<file path="src/rtl/key_mem_write_pkg.sv">
// Shared constants for the key-triggered memory writer: FSM encoding and debounce length.
// KEY_MEM_WRITE_FAST_SIM_EN forces the effective debounce length to FAST_SIM_DEBOUNCE.
// No datapath here; consumed by key_mem_write and key_debounce.
package key_mem_write_pkg;

   localparam logic [1:0] ST_IDLE       = 2'd0;
   localparam logic [1:0] ST_PRESS_DB   = 2'd1;
   localparam logic [1:0] ST_WRITE      = 2'd2;
   localparam logic [1:0] ST_RELEASE_DB = 2'd3;

   localparam int unsigned FAST_SIM_DEBOUNCE = 4;
   localparam int unsigned SW_WIDTH          = 18;

   // A zero length would leave the counter without a terminal value, so clamp to 1.
   function automatic int unsigned eff_debounce(input int unsigned cycles);
`ifdef KEY_MEM_WRITE_FAST_SIM_EN
      eff_debounce = (cycles == 0) ? FAST_SIM_DEBOUNCE : FAST_SIM_DEBOUNCE;
`else
      eff_debounce = (cycles == 0) ? 1 : cycles;
`endif
   endfunction

endpackage

</file>
<file path="src/rtl/key_debounce.sv">
// Two-flop synchronizer for the raw key plus a counter of cycles since the last clear.
// Latency: level_out lags level_in by 2 clocks; stable_out on the LEN-th uncleared cycle.
// No backpressure; the owner holds clear whenever the level is not the one being timed.
module key_debounce #(
   parameter int unsigned LEN = 4
) (
   input  logic clk_50,
   input  logic rst_n,
   input  logic level_in,
   input  logic clear,
   output logic level_out,
   output logic stable_out
);

   localparam int CW = (LEN > 1) ? $clog2(LEN) : 1;
   localparam logic [CW-1:0] CNT_LAST = CW'(LEN - 1);

   logic          sync_q1;
   logic          sync_q2;
   logic [CW-1:0] cnt_q;

   // Released is the safe idle level, so the synchronizer resets high.
   always_ff @(posedge clk_50 or negedge rst_n) begin
      if (!rst_n) begin
         sync_q1 <= 1'b1;
         sync_q2 <= 1'b1;
      end else begin
         sync_q1 <= level_in;
         sync_q2 <= sync_q1;
      end
   end

   always_ff @(posedge clk_50 or negedge rst_n) begin
      if (!rst_n) begin
         cnt_q <= '0;
      end else if (clear) begin
         cnt_q <= '0;
      end else if (cnt_q != CNT_LAST) begin
         cnt_q <= cnt_q + CW'(1);
      end
   end

   assign level_out  = sync_q2;
   assign stable_out = !clear && (cnt_q == CNT_LAST);

endmodule

</file>
<file path="src/rtl/key_mem_write.sv">
// Debounced key press stores sw_in (zero-extended) at the next word address; KEY_MEM_WRITE_FAST_SIM_EN sets debounce to 4.
// Latency: one-cycle write pulse debounce+2 clocks after the key is first sampled low.
// No backpressure: the memory must accept the write in its single enable cycle.
module key_mem_write
   import key_mem_write_pkg::*;
#(
   parameter int unsigned ADDR_WIDTH      = 32,
   parameter int unsigned DATA_WIDTH      = 32,
   parameter int unsigned DEBOUNCE_CYCLES = 1000000,
   parameter int unsigned ADDR_LIMIT      = 256
) (
   input  logic                  clk_50,
   input  logic                  rst_n,
   input  logic                  write_in,
   input  logic [SW_WIDTH-1:0]   sw_in,
   output logic [ADDR_WIDTH-1:0] addr_out,
   output logic [DATA_WIDTH-1:0] data_out,
   output logic                  data_mem_wr_en_out,
   output logic                  busy_out
);

   localparam int unsigned           DB_LEN    = eff_debounce(DEBOUNCE_CYCLES);
   localparam logic [ADDR_WIDTH-1:0] ADDR_LAST = ADDR_WIDTH'(ADDR_LIMIT - 1);

   logic [1:0]            state_q;
   logic [1:0]            state_d;
   logic [ADDR_WIDTH-1:0] addr_q;
   logic [DATA_WIDTH-1:0] data_q;
   logic                  key_level;
   logic                  key_pressed;
   logic                  db_clear;
   logic                  db_stable;
   logic                  capture;

   key_debounce #(
      .LEN (DB_LEN)
   ) u_debounce (
      .clk_50     (clk_50),
      .rst_n      (rst_n),
      .level_in   (write_in),
      .clear      (db_clear),
      .level_out  (key_level),
      .stable_out (db_stable)
   );

   assign key_pressed = !key_level;

   // The shared counter only runs while the level matches what the current state is timing.
   always_comb begin
      state_d  = state_q;
      db_clear = 1'b1;
      case (state_q)
         ST_IDLE: begin
            if (key_pressed) begin
               state_d = ST_PRESS_DB;
            end
         end
         ST_PRESS_DB: begin
            db_clear = !key_pressed;
            if (!key_pressed) begin
               state_d = ST_IDLE;
            end else if (db_stable) begin
               state_d = ST_WRITE;
            end
         end
         ST_WRITE: begin
            state_d = ST_RELEASE_DB;
         end
         ST_RELEASE_DB: begin
            db_clear = key_pressed;
            if (!key_pressed && db_stable) begin
               state_d = ST_IDLE;
            end
         end
         default: begin
            state_d = ST_IDLE;
         end
      endcase
   end

   assign capture = (state_q == ST_PRESS_DB) && key_pressed && db_stable;

   always_ff @(posedge clk_50 or negedge rst_n) begin
      if (!rst_n) begin
         state_q <= ST_IDLE;
         addr_q  <= '0;
         data_q  <= '0;
      end else begin
         state_q <= state_d;
         if (capture) begin
            data_q <= DATA_WIDTH'(sw_in);
         end
         if (state_q == ST_WRITE) begin
            addr_q <= (addr_q == ADDR_LAST) ? '0 : addr_q + ADDR_WIDTH'(1);
         end
      end
   end

   // Enable decodes straight from the state flop so reset removes it without a clock.
   assign data_mem_wr_en_out = (state_q == ST_WRITE);
   assign busy_out           = (state_q != ST_IDLE);
   assign addr_out           = addr_q;
   assign data_out           = data_q;

endmodule

</file>
<file path="config.mk">
export PLATFORM = asap7
export DESIGN_NAME = key_mem_write
export DESIGN_NICKNAME = d
export VERILOG_FILES = /design/src/rtl/key_mem_write_pkg.sv /design/src/rtl/key_debounce.sv /design/src/rtl/key_mem_write.sv
export SDC_FILE = /design/constraint.sdc
export NUM_CORES = 1
export LEC_CHECK = 0
export BUFFER_PORTS_ARGS = -buffer_cell BUFx4_ASAP7_75t_R
export CORE_MARGIN = 2
export CORE_UTILIZATION = 30
export CORNER = BC
export DETAILED_ROUTE_END_ITERATION = 7
export RECOVER_POWER = 25
export SLEW_MARGIN = 40
export SYNTH_ARGS = -nofsm -noshare
export SYNTH_HDL_FRONTEND = slang
export SYNTH_SLANG_ARGS = --single-unit
</file>
<file path="constraint.sdc">
# times in ps, capacitances in fF
create_clock -name clk_50 -period 470 [get_ports clk_50]
set_input_delay 47 -clock clk_50 [delete_from_list [all_inputs] [get_ports clk_50]]
set_output_delay 47 -clock clk_50 [all_outputs]
set_load 0.5 [all_outputs]
</file>
==> results.json, run 1 <==
{
  "max_cap_violations": 0,
  "core_area_sq_um": 176,
  "ys.flop_type": "DFFASRHQNx1",
  "fin_nets": 526,
  "ys_types": 28,
  "yosys.area.top_type": "DFFASRHQNx1",
  "r2r_end": "data_out[11]$_DFFE_PN0P_",
  "synthTopCellsByCount": "DFFASRHQNx1, INVx1, XNOR2x2",
  "worstSetupEndpointType": "flip-flop",
  "avgSynthCellArea_sq_um": 0.150,
  "regArea_sq_um": 28.1,
  "io_buffers": 72,
  "p_leak_nw": 33.9,
  "fin_crit_ps": 281,
  "multiInputGateArea_sq_um": 21.4,
  "fmax_mhz": 3560,
  "die_area_sq_um": 303,
  "grt_first_pass_wirelength_um": 1780,
  "min_path_cells": 1,
  "die_y_um": 17.4,
  "pwr-share-seq": 0.407,
  "cp.arrival_ps": 314,
  "ctsHtreeMaxLevel": 3,
  "num_rows": 49,
  "dr.pass1.iters": 3,
  "ctsResizeCount": 0,
  "comb_power_share": 0.064,
  "use_m2": 0.106,
  "cts_tree": "done",
  "gp_congestion": 0.555,
  "vdd.ir_drop.worst_mv": 1.23,
  "tightest_slew_ps": 260,
  "grt.total_usage": 0.0455,
  "slew-limit-headroom": 0.188,
  "grt_max_degree": 75,
  "drtIter0Drc": 73,
  "setup_viol": 0,
  "setup_tns_ps": 0,
  "async_flop_share": 1.00,
  "hp-start": "write_in",
  "busiest_layer": "M2",
  "clock_sinks": 74,
  "syn_area_sq_um": 53.8,
  "clk_path_buf_depth": 2,
  "pre_cts_ws_ps": 192,
  "r2r_slack_ps": 189,
  "synth.ff_latch_count": 74,
  "drcViolationCount": 0,
  "holdBufCountCts": 0,
  "dp_hpwl_um": 880,
  "root_buffer": "BUFx4",
  "ios": 87,
  "postSynthCellCount": 358,
  "grt_overflow": 0,
  "swShare": 0.291,
  "fp.dieW_um": 17.4,
  "area_growth_pct": 26.3,
  "wl_um": 1130,
  "critPathMaxFanout": 22,
  "drive_gt1_frac": 0.297,
  "rsz0062_at_grt": "no",
  "hold_violations": 0,
  "clk_latency_ps": 46,
  "clk_pin_slew_ps": 16,
  "initial_core_util": 0.305,
  "p_int_uw": 230,
  "cts_setup_buffers": 0,
  "outcome": "finished clean",
  "switching_power_uw": 94.2,
  "fin_ws_ps": 189,
  "post_drt_wl_per_cell_um": 1.86,
  "fin_worst_skew_ps": 3.05,
  "path_class": "reg2reg",
  "hold_path_end": "u_debounce.sync_q1$_DFF_PN1_",
  "yosysWarnings": 1,
  "synth_top_area_frac": 0.521,
  "r2r_start": "u_debounce.cnt_q[0]$_DFFE_PN0P_",
  "start_kind": "flip-flop",
  "r2r_cells": 5,
  "power.density_nw_per_um2": 4760,
  "diodes": 0,
  "grt_pass1_vias": 3398,
  "required_ps": 503,
  "fillers": 878,
  "slew_violations": 0,
  "num_vias": 3670,
  "antenna_left": 0,
  "grt_use_m4": 0.0120,
  "yosysSeqAreaShare": 0.521,
  "routed_via_density": 6.05,
  "cts_inserted_buffers": 9,
  "min_path_type": "in2reg",
  "synth_area_leaders": "DFFASRHQNx1, XNOR2x2, INVx1, NOR2x1, AO21x1",
  "p_clk_frac": 0.530,
  "period_share": 0.598,
  "grt_use_m3": 0.0839,
  "synth.most_common_cell": "DFFASRHQNx1"
}
-- power by group through the flow --
stage / Clock [mW] / Combinational, mW / Sequential (mW)
detailed placement: 0 / 0.0205 / 0.135
finish: 0.171 / 0.0206 / 0.132
floorplan: 0 / 0.0116 / 0.135
global placement: 0 / 0.0205 / 0.135
global route: 0.181 / 0.0224 / 0.132
CTS: 0.174 / 0.0206 / 0.132
-- layout make-up --
type / instances / area share
timing repair buffer: 73 / 0.109
clock buffer: 14 / 0.0257
tie: 88 / 0.0566
inverter: 59 / 0.0380
clock inverter: 1 / 0.00107
tap: 98 / 0.0420
sequential: 74 / 0.413
multi-input combinational: 200 / 0.315
-- metrics by stage --
stage          instance area, sq um  hold slack, ps  total power, mW  instances  utilization
3_3_place_gp                   66.2            31.8            0.156        592        0.375
2_1_floorplan                  57.6            21.2            0.147        444            -
3_5_place_dp                   66.2            31.8            0.156        592        0.375
5_1_grt                        68.0            1.47            0.335        607        0.385
4_1_cts                        68.0            2.41            0.327        607        0.385
6_report                       68.0            3.88            0.324        607        0.385
-- flip-flops by register name (all words and copies together), names as in the netlist --
| register | cells |
|---|---|
| u_debounce.cnt_q | 20 |
| u_debounce.sync_q1 | 1 |
| u_debounce.level_out | 1 |
| state_q | 2 |
| data_out | 18 |
| addr_out | 32 |
-- cell families after synthesis --
family / after synthesis / synth area share
and+or+nand+nor: 129 / 0.228
buffers and inverters: 82 / 0.0794
DFF: 74 / 0.521
AOI/OAI and AO/OA: 39 / 0.0734
xor gates and xnor gates: 32 / 0.0962
other: 2 / 0.00163
-- critical path: stages (launching register included) --
cell	delay, ps
DFFASRHQNx1	53
OR5x1	47
NOR2x1	17
AND5x1	86
BUFx3	42
AO21x1	19
-- worst max-delay path by stage --
stage | start | to | slack, ps | cells past startpoint
after floorplan | state_q[0]$_DFFE_PN0P_ | addr_out[21]$_DFFE_PN0P_ | 229 | 6
after global placement | u_debounce.cnt_q[0]$_DFFE_PN0P_ | data_out[15]$_DFFE_PN0P_ | 197 | 5
after detailed placement | u_debounce.cnt_q[0]$_DFFE_PN0P_ | data_out[12]$_DFFE_PN0P_ | 192 | 5
after CTS | u_debounce.cnt_q[0]$_DFFE_PN0P_ | data_out[12]$_DFFE_PN0P_ | 189 | 5
after global routing | u_debounce.cnt_q[0]$_DFFE_PN0P_ | data_out[16]$_DFFE_PN0P_ | 176 | 6
final | u_debounce.cnt_q[0]$_DFFE_PN0P_ | data_out[11]$_DFFE_PN0P_ | 189 | 5
-- placed cells by master, fill, tap and decap left out, drive strengths merged, types with 6 or more instances in the layout --
| cell | n |
|---|---|
| AND2 | 9 |
| AND3 | 14 |
| AND5 | 6 |
| AO21 | 21 |
| BUF | 87 |
| DFFASRHQN | 74 |
| INV | 60 |
| NAND2 | 12 |
| NOR2 | 22 |
| OAI21 | 10 |
| OR2 | 12 |
| OR3 | 20 |
| OR4 | 16 |
| OR5 | 13 |
| TIEHI | 74 |
| TIELO | 14 |
| XNOR2 | 29 |
-- routing by layer --
layer,vias up,wire [um]
M1,1369,-
M2,2037,464
M3,199,524
M4,65,76
M5,0,62
M6,0,0
M7,-,0
Power figures use the tool's default switching activity.
==> run 2: changes to the inputs <==
Settings changed: ABC_AREA set to 1.
Clock period 470 ps to 280 ps, I/O delays scaled along.
==> run 2 against run 1 <==
Final cell count increased by 33%. Worst hold slack improved by 1.5 ps. Die area increased by 25%. Largest cell class is now multi-input gates. Area after synthesis increased by 33%. Register-to-register slack got worse by 130 ps.
==> results.json, run 2 <==
{
  "root_buffer": "BUFx4",
  "fmax_mhz": 4270,
  "r2r_slack_ps": 61,
  "fp.dieW_um": 19.4,
  "r2r_cells": 8,
  "power.density_nw_per_um2": 6910,
  "die_y_um": 19.4,
  "switching_power_uw": 183,
  "clk_path_buf_depth": 2,
  "dr.pass1.iters": 2,
  "worstSetupEndpointType": "primary output",
  "ctsResizeCount": 0,
  "min_path_type": "in2reg",
  "cts_setup_buffers": 0,
  "drtIter0Drc": 178,
  "routed_via_density": 5.90,
  "fillers": 1146,
  "synthTopCellsByCount": "DFFASRHQNx1, INVx1, NOR2x1",
  "fin_nets": 710,
  "clk_latency_ps": 49,
  "outcome": "finished clean",
  "clock_sinks": 74,
  "fin_ws_ps": 45.7,
  "grt.total_usage": 0.0488,
  "ios": 87,
  "comb_power_share": 0.090,
  "p_clk_frac": 0.492,
  "cts_tree": "done",
  "grt_first_pass_wirelength_um": 2390,
  "async_flop_share": 1.00,
  "die_area_sq_um": 377,
  "pre_cts_ws_ps": 64.4,
  "r2r_start": "state_q[1]$_DFFE_PN0P_",
  "largest_register_ffs": 32,
  "syn_area_sq_um": 71.4,
  "cp-startpoint": "state_q[0]$_DFFE_PN0P_",
  "grt_max_degree": 58,
  "clk_pin_slew_ps": 19,
  "fin_worst_skew_ps": 4.61,
  "setup_tns_ps": 0,
  "area_growth_pct": 22.4,
  "ctsHtreeMaxLevel": 3,
  "ys.flop_type": "DFFASRHQNx1",
  "synth_top_area_frac": 0.393,
  "tightest_slew_ps": 228,
  "fin_hold_ws_ps": 5.37,
  "drive_gt1_frac": 0.304,
  "io_buffers": 72,
  "wl_um": 1500,
  "slew-limit-headroom": 0.288,
  "core_area_sq_um": 232,
  "rsz0062_at_grt": "no",
  "ys_types": 34,
  "holdBufCountCts": 21,
  "diodes": 0,
  "critPathCapture": "data_mem_wr_en_out",
  "cts_inserted_buffers": 9,
  "dp_cells": 768,
  "antenna_left": 0,
  "avgSynthCellArea_sq_um": 0.138,
  "yosysSeqAreaShare": 0.393,
  "start_kind": "flip-flop",
  "pwr-share-seq": 0.418,
  "initial_core_util": 0.308,
  "fin_crit_ps": 234,
  "r2r_end": "data_out[8]$_DFFE_PN0P_",
  "setup_viol": 0,
  "vdd.ir_drop.worst_mv": 2.76,
  "grt_pass1_vias": 4446,
  "yosys.area.top_type": "DFFASRHQNx1",
  "layout_commonest_cell": "BUFx4",
  "fin_total_pwr_uw": 604,
  "p_leak_nw": 46.5,
  "gp_congestion": 0.542,
  "yosysWarnings": 1,
  "hold_violations": 0,
  "postSynthCellCount": 518,
  "max_cap_violations": 0,
  "swShare": 0.304,
  "p_int_uw": 420,
  "finalNonFillerCells": 806,
  "synth.ff_latch_count": 74,
  "critPathMaxFanout": 11,
  "period_share": 0.837,
  "final_cell_mix": "BUFx4, DFFASRHQNx1, TIEHIx1",
  "synth.most_common_cell": "DFFASRHQNx1",
  "num_rows": 56,
  "path_class": "reg2out",
  "synth_area_leaders": "DFFASRHQNx1, NOR2x1, NAND2x1, NAND3x1, XOR2x2",
  "cp.arrival_ps": 206,
  "num_vias": 4759,
  "required_ps": 252,
  "dp_hpwl_um": 1170,
  "drcViolationCount": 0,
  "post_drt_wl_per_cell_um": 1.86,
  "slew_violations": 0,
  "grt_overflow": 0
}
-- run 2: worst min path at each step --
stage | start | depth (start not counted) | slack [ps] | to
floorplan | rst_n | 0 | 2 | u_debounce.level_out$_DFF_PN1_
global placement | u_debounce.sync_q1$_DFF_PN1_ | 1 | 31 | u_debounce.level_out$_DFF_PN1_
detailed placement | u_debounce.sync_q1$_DFF_PN1_ | 1 | 31 | u_debounce.level_out$_DFF_PN1_
CTS | write_in | 3 | 3 | u_debounce.sync_q1$_DFF_PN1_
global route | write_in | 3 | 1 | u_debounce.sync_q1$_DFF_PN1_
finish | write_in | 3 | 5 | u_debounce.sync_q1$_DFF_PN1_
-- run 2: logic make-up after synthesis --
| logic type | count (synthesis) | share of synthesized area |
|---|---|---|
| flip-flops | 74 | 0.393 |
| AO/OA/AOI/OAI | 61 | 0.0928 |
| XOR/XNOR | 29 | 0.0658 |
| other | 2 | 0.00123 |
| buffers and inverters | 107 | 0.0850 |
| AND/OR/NAND/NOR | 245 | 0.362 |
-- run 2: metal layers --
layer,up-vias,global-route usage,wire length [um]
M7,-,0,0
M6,0,0,0
M5,0,0.0177,65
M4,66,0.0161,90
M3,215,0.0910,705
M2,2625,0.114,640
M1,1853,-,-
-- run 2: worst max-delay path, cell delays in order (launching register included) --
cell	delay, ps
DFFASRHQNx1	67
INVx4	17
NOR2x2	18
BUFx3	29
BUFx4	24
-- run 2: final cells by class --
class | count | area (sq um) | share of cell area
Clock buffer | 13 | 1.63 | 0.0187
Timing Repair Buffer | 100 | 9.45 | 0.108
Multi-Input combinational cell | 335 | 37.1 | 0.425
Sequential cell | 74 | 28.1 | 0.321
Clock inverter | 3 | 0.233 | 0.00267
Tie cell | 88 | 3.85 | 0.0441
Inverter | 81 | 3.73 | 0.0427
Tap cell | 112 | 3.27 | 0.0374
-- run 2: per-stage QoR --
| step | instance area, sq um | util |
|---|---|---|
| after floorplan | 75.1 | - |
| after global placement | 83.9 | 0.362 |
| after detailed placement | 83.9 | 0.362 |
| after CTS | 87.3 | 0.377 |
| after global routing | 87.4 | 0.377 |
| final | 87.4 | 0.377 |
-- run 2: power groups by stage --
stage | logic [mW] | registers [mW] | clock network [mW]
floorplan | 0.0324 | 0.259 | 0
global placement | 0.0475 | 0.260 | 0
detailed placement | 0.0474 | 0.260 | 0
CTS | 0.0540 | 0.252 | 0.305
global route | 0.0581 | 0.252 | 0.317
finish | 0.0542 | 0.252 | 0.297
